[config.mk]
export PLATFORM = asap7
export DESIGN_NAME = gray_step_monitor
export DESIGN_NICKNAME = d
export VERILOG_FILES = /design/src/rtl/gray_step_monitor.sv
export SDC_FILE = /design/constraint.sdc
export NUM_CORES = 1
export LEC_CHECK = 0
export BUFFER_PORTS_ARGS = -buffer_cell BUFx2_ASAP7_75t_R
export CORE_UTILIZATION = 57
export CORNER = TC
export DETAILED_ROUTE_END_ITERATION = 10
export GPL_TIMING_DRIVEN = 0
export PLACE_DENSITY = 0.91
export SLEW_MARGIN = 5
export SYNTH_ARGS = -nofsm -noshare
export SYNTH_HDL_FRONTEND = slang
export SYNTH_SLANG_ARGS = --single-unit
[constraint.sdc]
# times in ps, capacitances in fF
create_clock -name clk -period 310 [get_ports clk]
set_input_delay 62 -clock clk [delete_from_list [all_inputs] [get_ports clk]]
set_output_delay 62 -clock clk [all_outputs]
set_load 3 [all_outputs]
[src/rtl/gray_step_monitor.sv]
// gray_step_monitor: synchronises an asynchronous Gray bus, decodes it to
// binary and classifies each sample-to-sample move as hold, +1, -1 or illegal.
// Optional feature macro: GRAY_MON_DIR_EN (defined = -1 steps are legal and
// drive step_down; undefined = step_down tied low and -1 counts as an error).
module gray_step_monitor #(
  parameter int WIDTH       = 3,
  parameter int SYNC_STAGES = 2,
  parameter int LOCK_LEN    = 4
) (
  input  logic             clk,
  input  logic             rst_n,
  input  logic [WIDTH-1:0] gray_in,
  input  logic             clr_err,
  output logic [WIDTH-1:0] bin_out,
  output logic             bin_valid,
  output logic             step_up,
  output logic             step_down,
  output logic             step_err,
  output logic             sticky_err,
  output logic [7:0]       err_cnt,
  output logic             locked
);

  localparam int FW = $clog2(SYNC_STAGES + 1);

  typedef enum logic [1:0] {S_IDLE, S_TRACK, S_ERROR} state_e;

  state_e           state_q, state_d;
  logic [WIDTH-1:0] sync_q [SYNC_STAGES];
  logic [FW-1:0]    fill_q, fill_d;
  logic [3:0]       good_q, good_d;
  logic [WIDTH-1:0] bin_q, bin_d;
  logic             valid_q, valid_d;
  logic             up_q, up_d;
  logic             err_q, err_d;
  logic             sticky_q, sticky_d;
  logic [7:0]       cnt_q, cnt_d;
  logic [WIDTH-1:0] bin_new, delta;
  logic             is_hold, is_up, is_dn;
`ifdef GRAY_MON_DIR_EN
  logic             dn_q, dn_d;
`endif

  function automatic logic [WIDTH-1:0] gray2bin(input logic [WIDTH-1:0] g);
    logic [WIDTH-1:0] b;
    b = '0;
    b[WIDTH-1] = g[WIDTH-1];
    for (int unsigned i = 2; i <= WIDTH; i++) begin
      b[WIDTH-i] = b[WIDTH-i+1] ^ g[WIDTH-i];
    end
    return b;
  endfunction

  // Synchroniser chain for the asynchronous Gray input.
  always_ff @(posedge clk or negedge rst_n) begin
    if (!rst_n) begin
      for (int unsigned i = 0; i < SYNC_STAGES; i++) sync_q[i] <= '0;
    end else begin
      sync_q[0] <= gray_in;
      for (int unsigned i = 1; i < SYNC_STAGES; i++) sync_q[i] <= sync_q[i-1];
    end
  end

  // Decode and step classification against the previously registered sample.
  always_comb begin
    bin_new = gray2bin(sync_q[SYNC_STAGES-1]);
    delta   = bin_new - bin_q;
    is_hold = (delta == '0);
    is_up   = (delta == WIDTH'(1));
`ifdef GRAY_MON_DIR_EN
    is_dn   = (delta == '1);
`else
    is_dn   = 1'b0;
`endif
  end

  // Next-state logic: fill / track / error FSM plus error bookkeeping.
  always_comb begin
    state_d  = state_q;
    fill_d   = fill_q;
    good_d   = good_q;
    bin_d    = bin_q;
    valid_d  = valid_q;
    up_d     = 1'b0;
    err_d    = 1'b0;
    sticky_d = sticky_q;
    cnt_d    = cnt_q;
`ifdef GRAY_MON_DIR_EN
    dn_d     = 1'b0;
`endif
    case (state_q)
      S_IDLE: begin
        // Wait for the chain to flush post-reset, then take the first sample
        // as the reference without classifying it.
        if (fill_q == FW'(SYNC_STAGES)) begin
          bin_d   = bin_new;
          valid_d = 1'b1;
          state_d = S_TRACK;
        end else begin
          fill_d = fill_q + FW'(1);
        end
      end
      S_TRACK, S_ERROR: begin
        bin_d = bin_new;
        up_d  = is_up;
`ifdef GRAY_MON_DIR_EN
        dn_d  = is_dn;
`endif
        err_d = !(is_hold || is_up || is_dn);
        if (err_d) begin
          state_d = S_ERROR;
          good_d  = '0;
        end else if (state_q == S_ERROR) begin
          if (good_q == 4'(LOCK_LEN - 1)) begin
            state_d = S_TRACK;
            good_d  = '0;
          end else begin
            good_d = good_q + 4'd1;
          end
        end
      end
      default: state_d = S_IDLE;
    endcase
    if (clr_err) begin
      cnt_d    = '0;
      sticky_d = 1'b0;
    end else if (err_d) begin
      sticky_d = 1'b1;
      if (cnt_q != 8'hFF) cnt_d = cnt_q + 8'd1;
    end
  end

  // State and output registers.
  always_ff @(posedge clk or negedge rst_n) begin
    if (!rst_n) begin
      state_q  <= S_IDLE;
      fill_q   <= '0;
      good_q   <= '0;
      bin_q    <= '0;
      valid_q  <= 1'b0;
      up_q     <= 1'b0;
      err_q    <= 1'b0;
      sticky_q <= 1'b0;
      cnt_q    <= '0;
`ifdef GRAY_MON_DIR_EN
      dn_q     <= 1'b0;
`endif
    end else begin
      state_q  <= state_d;
      fill_q   <= fill_d;
      good_q   <= good_d;
      bin_q    <= bin_d;
      valid_q  <= valid_d;
      up_q     <= up_d;
      err_q    <= err_d;
      sticky_q <= sticky_d;
      cnt_q    <= cnt_d;
`ifdef GRAY_MON_DIR_EN
      dn_q     <= dn_d;
`endif
    end
  end

  assign bin_out    = bin_q;
  assign bin_valid  = valid_q;
  assign step_up    = up_q;
  assign step_err   = err_q;
  assign sticky_err = sticky_q;
  assign err_cnt    = cnt_q;
  assign locked     = (state_q == S_TRACK);
`ifdef GRAY_MON_DIR_EN
  assign step_down  = dn_q;
`else
  assign step_down  = 1'b0;
`endif

endmodule
After elaboration in Yosys (flattened, before gate mapping) --
Index checks and enable logic that the tools add are counted.
Operators by class: add/subtract/negate cells 4, eq/ne operators 10, muxes and demuxes 17, bitwise gates (word level) 3, reduce and logical (&&, ||, !) cells 14
Operator list (number):
- 8-bit 2-to-1 mux | 3
- 4-bit 2-to-1 mux | 3
- 2-bit AND reduction | 5
- 8-bit by 1-bit adder with 8-bit output (second input constant) | 1
- 2-bit 2-to-1 mux | 4
- 8-bit inequality test (second input constant) | 1
- 3-bit inequality test (second input constant) | 2
- 3-bit one-hot mux with 2 select lines | 1
- 2-bit nonzero test | 3
- 4-bit by 1-bit adder with 4-bit output (second input constant) | 1
- 2-bit == test (second input constant) | 2
- 4-bit by 2-bit == test with 1-bit output (second input constant) | 1
- 1-bit 2-to-1 mux | 4
- 2-bit one-hot mux with 2 select lines | 1
- 3-bit by 1-bit == test with 1-bit output (second input constant) | 1
- 3-bit zero test | 1
- 3-bit 2-to-1 mux | 1
- 3-bit AND reduction | 1
- 3-bit subtractor | 1
- 2-bit by 1-bit adder with 2-bit output (second input constant) | 1
- 2-bit by 1-bit == test with 1-bit output (second input constant) | 1
- 2-bit zero test | 1
- 2-bit by 1-bit inequality test with 1-bit output (second input constant) | 1
- 2-bit inequality test (second input constant) | 1
- other kinds (5) | 6
Storage, ports and cells: bits in registers 29, logic and storage cells 59

Longest topological paths before layout --
Gate-level depths: netlist (run 1).
depth after elaboration 9, depth in mapped cells 8, gate-level depth less buffers 6

Worst setup path after synthesis (run 1) --
No wires, ideal clock.
path kind register -> register, start register state_q[0], end register cnt_q[3], in the netlist err_cnt[3], setup time 19.8 ps, data arrival time 257.6 ps, setup slack 32.5 ps, stages on the path, launching flop included 8, buffers on the path 1, cells stage by stage DFFASRHQNx1 -> INVx2 -> AND2x4 -> OR2x2 -> BUFx4f -> AND5x1 -> AO21x1 -> AND3x2
Between the ends: longest elaborated chain between the ends 5
RTL lines:
- start: declaration | RTL line 28 | state_e state_q, state_d;
- start signal: assignment | RTL line 149 | state_q <= state_d;
- 2-bit by 1-bit == test with 1-bit output
- named net locked | RTL line 21 | output logic locked
- 2-bit OR reduction | RTL line 91 | case (state_q)
- 1-bit 2-to-1 mux | RTL line 91
- 2-bit nonzero test (no line)
- 2-bit AND reduction (no line)
- end signal: assignment | RTL line 157 | cnt_q <= cnt_d;
- end: declaration | RTL line 37 | logic [7:0] cnt_q, cnt_d;
The timed path passes the listed nets, and every way through them passes these cells. A chain may end at the register's enable or synchronous reset.

Final worst setup path (run 1) --
start register cnt_q[0], in the netlist err_cnt[0], end register cnt_q[2], in the netlist err_cnt[2]
Between the ends: longest elaborated chain between the ends 4
RTL lines:
- 8-bit by 1-bit adder with 8-bit output | RTL line 129 | if (cnt_q != 8'hFF) cnt_d = cnt_q + 8'd1;
- 8-bit 2-to-1 mux | RTL line 129
- 8-bit 2-to-1 mux | RTL line 127 | end else if (err_d) begin
- 8-bit 2-to-1 mux | RTL line 124 | if (clr_err) begin
Parallel ways exist; a longest one is shown, timed or not. The select of a mux whose other input is x is not followed.

==> flow_metrics.env, run 1 <==
export IMPL_p_switching_mw=0.182
export IMPL_numCtsBuffers=5
export IMPL_drc_errors=0
export IMPL_layout_drive_gt1_share_pct=30.6
export IMPL_setup_viol=0
export IMPL_rsz0062_at_grt="no"
export IMPL_postCtsHoldBufs=0
export IMPL_internal_power_mw=0.240
export IMPL_grtUsageTotal_pct=7.11
export IMPL_crit_path_start="err_cnt[0]"
export IMPL_m2Wirelength_um=129
export IMPL_worstPathRequired_ps=347
export IMPL_clk_latency_ps=51
export IMPL_synthDistinctLibCells=38
export IMPL_cts_tree="done"
export IMPL_ios=23
export IMPL_dieArea_um2=70.5
export IMPL_syn_area_um2=23.3
export IMPL_hpwlAfterDp_um=274
export IMPL_status="finished, final reports clean"
export IMPL_gp_congestion=0.478
export IMPL_power_frac_seq_pct=31.0
export IMPL_h_tree_depth=2
export IMPL_async_flop_share_pct=100
export IMPL_hold_path_class="input pin to flop"
export IMPL_drv_cap=0
export IMPL_fin_crit_ps=294
export IMPL_m3_length_um=188
export IMPL_ys_seq_elements=29
export IMPL_ant_nets=0
export IMPL_synth_avg_cell_area_um2=0.143
export IMPL_hold_ws_ps=6.40
export IMPL_worstSetupPathType="flop to flop"
export IMPL_reg2reg_depth=6
export IMPL_fp_dieH_um=8.40
export IMPL_r2r_start="err_cnt[0]"
export IMPL_total_power_mw=0.422
export IMPL_rows=23
export IMPL_clkPwrFrac_pct=20.2
export IMPL_r2r_end="err_cnt[2]"
export IMPL_syn_inst=163
export IMPL_pwr_share_comb_pct=48.8
export IMPL_leakagePower_nw=18.9
export IMPL_tns_ps=0
export IMPL_root_buffer="BUFx2"
export IMPL_netSwitchingFraction_pct=43.1
export IMPL_rrSetupSlack_ps=16
export IMPL_cp_data_arrival_time_ps=331
export IMPL_max_slew_margin_rel_pct=60.7
export IMPL_utilization_pct=71.9
export IMPL_fmax_ghz=3.40
export IMPL_endpoint_kind="flop"
export IMPL_clk_path_buf_depth=2
export IMPL_drtIter0Drc=15
export IMPL_crit_end="err_cnt[2]"
export IMPL_worstMarginPinSlew_ps=126
export IMPL_vdd_ir_drop_worst_mv=4.28
export IMPL_yosys_warnings=1
export IMPL_die_w_um=8.40
export IMPL_ys_seq_area_share_pct=47.2
export IMPL_grt_max_degree=30
export IMPL_antenna_cells=0
export IMPL_clock_sinks=29
export IMPL_grt_pass1_vias=1530
export IMPL_grt_pass1_wl_um=630
export IMPL_maxSlewViolCount=0
export IMPL_postCtsSetupRepairBufs=0
export IMPL_fillers=198
export IMPL_port_buffers=20
export IMPL_area_growth_pct=21.0
export IMPL_start_util_pct=59.4
export IMPL_fp_coreArea_um2=39.2
export IMPL_synthFlopType="DFFASRHQNx1"
export IMPL_fin_nets=224
export IMPL_p_per_area_nw_per_um2=15000
export IMPL_min_path_cells=1
export IMPL_vias_per_cell=5.93
export IMPL_wl_um=365
export IMPL_place_area_um2=27.3
export IMPL_clock_skew_ps=5.01
export IMPL_cts_resized=0
export IMPL_globalRouteOverflowTotal=0
export IMPL_wl_m4_um=36
export IMPL_firstDrtPassIters=2
export IMPL_start_kind="flop"
export IMPL_fin_crit_sh_pct=94.8
export IMPL_clk_pin_slew_ps=31
export IMPL_crit_fanout=5
export IMPL_stdcell_area_um2=28.2
export IMPL_hold_violations=0
export IMPL_post_drt_wl_per_cell_um=1.38
export IMPL_vias=1572
cells by family after synthesis:
logic type / share of synthesized area (%)
simple gates: 23.6
compound gates: 18.1
buf+inv: 8.07
flops: 47.2
xor+xnor: 2.75
other cells: 0.375
Yosys cell counts (2+ instances only):
cell	instances	share of area (%)
AND4x1	2	0.88
AND2x2	3	1.1
AO21x1	13	4.9
OR3x1	4	1.5
AOI211x1	2	1.5
INVx1	27	5.1
AND5x1	3	1.5
AND3x1	6	2.3
NAND2x1	12	4.5
OR3x2	2	0.88
OR4x2	2	1.0
BUFx2	2	0.63
NOR2x1	9	3.4
INVx2	2	0.50
OR2x2	5	1.9
OA21x2	6	2.6
DFFASRHQNx1	29	47
XNOR2x2	4	2.8
AND3x2	2	0.88
OA211x2	2	1.0
OR4x1	2	0.88
AOI21x1	7	3.5
BUFx3	2	0.75
cells in the final DEF (no fill, tap or decap), types with 2 or more instances in the layout:
cell and count:
DFFASRHQNx1 29, TIEHIx1 29, INVx1 27, BUFx2 27, AO21x1 13, NAND2x1 12
NOR2x1 9, AOI21x1 7, AND3x1 6, OA21x2 6, OR2x2 5, OR3x1 4
XNOR2x2 4, AND2x2 3, AND5x1 3, INVx2 2, BUFx3 2, OA211x2 2
OR4x1 2, AND4x1 2, OR4x2 2, AOI211x1 2, OR3x2 2, AND3x2 2
BUFx10 2
power by group through the flow:
stage / combinational, mW / sequential (mW) / clock, mW
6_report: 0.206 / 0.131 / 0.0853
5_1_grt: 0.217 / 0.132 / 0.0896
4_1_cts: 0.208 / 0.131 / 0.0864
3_5_place_dp: 0.207 / 0.134 / 0
3_3_place_gp: 0.205 / 0.133 / 0
2_1_floorplan: 0.174 / 0.131 / 0
final cells by class:
cell class / instances / area, µm² / share of cell area, %
flip-flops and latches: 29 / 11.0 / 39.0
multi-input cells: 97 / 10.4 / 36.7
repair buffers: 20 / 1.46 / 5.17
tie cells: 30 / 1.31 / 4.65
plain buffers: 6 / 0.583 / 2.07
clock inverters: 1 / 0.0875 / 0.310
well taps: 46 / 1.34 / 4.76
inverters: 29 / 1.30 / 4.60
clock buffers: 7 / 0.773 / 2.74
critical path, stage by stage, from the launching register on:
cell	delay [ps]
DFFASRHQNx1	75
OR5x1	57
OR2x2	32
OR3x2	43
AND5x1	33
NAND2x1	12
AND3x2	28
routing by layer:
metal  share of wire [%]  track usage [%]
M6                     0                0
M4                   9.9             3.00
M5                   3.0             2.52
M7                     0                0
M3                    52             15.1
M2                    35             14.2
sequential cells by signal, summed over array words and instances, names as in the netlist:
name and flops:
err_cnt 8, sync_q 5, good_q 4, bin_out 3, fill_q 2, state_q 2, bin_new 1, bin_valid 1
step_err 1, step_up 1, sticky_err 1
stage by stage:
step                cells  setup slack [ps]
floorplan             191              32.5
global placement      257              20.5
detailed placement    257              17.6
CTS                   265              14.7
global route          265              8.20
finish                265              16.0
how the worst min path moves through the flow:
stage / startpoint / to / slack [ps]
3_5_place_dp: sync_q[5] / bin_new[2] / 48
4_1_cts: gray_in[1] / sync_q[4] / 6
5_1_grt: gray_in[1] / sync_q[4] / 2
2_1_floorplan: rst_n / bin_new[2] / 41
3_3_place_gp: sync_q[3] / sync_q[0] / 47
6_report: gray_in[1] / sync_q[4] / 6
(Power assumes the default switching activity.)
==> run 2, diff against run 1 <==
Settings changed: BUFFER_PORTS_ARGS -buffer_cell BUFx2_ASAP7_75t_R to -buffer_cell BUFx3_ASAP7_75t_R, GPL_TIMING_DRIVEN 0 to unset, RECOVER_POWER set to 100.
==> run 2 against run 1 <==
Against the previous run:
- critical endpoint unchanged
- fmax shrank 1.1%
- sequential share of layout area grew 0.45 points
- design area down 1.1%
- highest routed layer unchanged
- clock skew decreased by 0.37 ps
- sequential power hardly changed
==> flow_metrics.env, run 2 (same netlist as run 1, synthesis figures left out) <==
export IMPL_start_kind="flop"
export IMPL_postCtsHoldBufs=0
export IMPL_clock_sinks=29
export IMPL_h_tree_depth=2
export IMPL_top_layer_used="M5"
export IMPL_largest_register_ffs=8
export IMPL_clk_path_buf_depth=2
export IMPL_clock_skew_ps=4.64
export IMPL_fin_nets=223
export IMPL_wl_um=388
export IMPL_p_per_area_nw_per_um2=14400
export IMPL_max_slew_margin_rel_pct=61.1
export IMPL_crit_fanout=5
export IMPL_layout_common_cells="INVx1 (29), DFFASRHQNx1 (29), TIEHIx1 (29)"
export IMPL_cp_data_arrival_time_ps=335
export IMPL_drc_errors=0
export IMPL_start_util_pct=59.4
export IMPL_grt_max_degree=30
export IMPL_pre_cts_ws_ps=18.4
export IMPL_ios=23
export IMPL_gp_congestion=0.521
export IMPL_area_growth_pct=19.6
export IMPL_cts_tree="done"
export IMPL_worstSetupPathType="flop to flop"
export IMPL_clk_pin_slew_ps=31
export IMPL_rows=23
export IMPL_post_drt_wl_per_cell_um=1.47
export IMPL_fin_crit_sh_pct=95.9
export IMPL_fin_crit_ps=297
export IMPL_ant_nets=0
export IMPL_status="finished, final reports clean"
export IMPL_postCtsSetupRepairBufs=0
export IMPL_setup_slack_ps=12.7
export IMPL_drtIter0Drc=61
export IMPL_vias_per_cell=6.08
export IMPL_leakagePower_nw=18.4
export IMPL_tns_ps=0
export IMPL_hold_violations=0
export IMPL_setup_viol=0
export IMPL_grt_pass1_wl_um=658
export IMPL_grt_pass1_vias=1556
export IMPL_endpoint_kind="flop"
export IMPL_fp_coreArea_um2=39.2
export IMPL_m2Wirelength_um=123
export IMPL_grtUsageTotal_pct=7.41
export IMPL_layout_drive_gt1_share_pct=29.4
export IMPL_layout_cells_non_filler=264
export IMPL_port_buffers=21
export IMPL_worstPathRequired_ps=348
export IMPL_root_buffer="BUFx2"
export IMPL_cts_resized=0
export IMPL_m3_length_um=210
export IMPL_die_w_um=8.40
export IMPL_hold_path_class="input pin to flop"
export IMPL_wl_m4_um=43
export IMPL_vdd_ir_drop_worst_mv=4.54
export IMPL_worstMarginPinSlew_ps=124
export IMPL_clk_latency_ps=51
export IMPL_numCtsBuffers=5
export IMPL_fp_dieH_um=8.40
export IMPL_antenna_cells=0
export IMPL_vias=1606
export IMPL_drv_cap=0
export IMPL_globalRouteOverflowTotal=0
export IMPL_fillers=213
export IMPL_firstDrtPassIters=4
export IMPL_placedCellCount=256
export IMPL_dieArea_um2=70.5
export IMPL_rsz0062_at_grt="no"
export IMPL_reg2reg_depth=6
export IMPL_min_path_cells=1
export IMPL_hpwlAfterDp_um=290
export IMPL_maxSlewViolCount=0
export IMPL_fmax_ghz=3.36
-- run 2: cell count changes in the layout (fill, tap and decap cells not counted), sizes merged --
cell	delta
BUF	-2
INV	+1
-- run 2: metal layers --
metal,track usage [%],up-vias
M2,15.0,879
M1,-,617
M4,2.94,14
M6,0,0
M3,15.8,96
M7,0,-
M5,2.52,0
-- run 2: final cells by class --
| cell class | count | area [µm²] | area share (%) |
|---|---|---|---|
| inverters | 29 | 1.27 | 4.55 |
| repair buffers | 25 | 1.91 | 6.85 |
| tie cells | 30 | 1.31 | 4.71 |
| clock buffers | 6 | 0.539 | 1.94 |
| well taps | 46 | 1.34 | 4.81 |
| clock inverters | 2 | 0.160 | 0.575 |
| multi-input cells | 97 | 10.4 | 37.1 |
| flip-flops and latches | 29 | 11.0 | 39.4 |
-- run 2: worst max-delay path, stage by stage, from the launching register on --
cell	delay [ps]
DFFASRHQNx1	74
OR5x1	56
OR2x2	33
OR3x2	45
AND5x1	34
NAND2x1	12
AND3x2	29
-- run 2: worst paths after layout --
kind | endpoint | slack (ps) | from
max reg2reg | err_cnt[2] | 13 | err_cnt[0]
min reg2reg | sync_q[0] | 46 | sync_q[3]
min in group asynchronous | sync_q[5] | 26 | rst_n
max in group asynchronous | step_err | 254 | rst_n
max | err_cnt[2] | 13 | err_cnt[0]
min | sync_q[3] | 7 | gray_in[0]
-- run 2: through the flow --
stage	utilization (%)	power (mW)	cell area, µm²	hold WS, ps
2_1_floorplan	-	0.305	24.5	40.8
3_3_place_gp	70.0	0.335	27.5	46.7
3_5_place_dp	70.0	0.338	27.5	47.6
4_1_cts	71.8	0.408	28.2	4.40
5_1_grt	71.1	0.415	27.9	3.75
6_report	71.1	0.400	27.9	6.82
-- run 2: where the power goes --
group | internal [mW] | switching (mW)
registers | 0.111 | 0.0214
logic | 0.0774 | 0.119
clock network | 0.0300 | 0.0411
total | 0.219 | 0.182
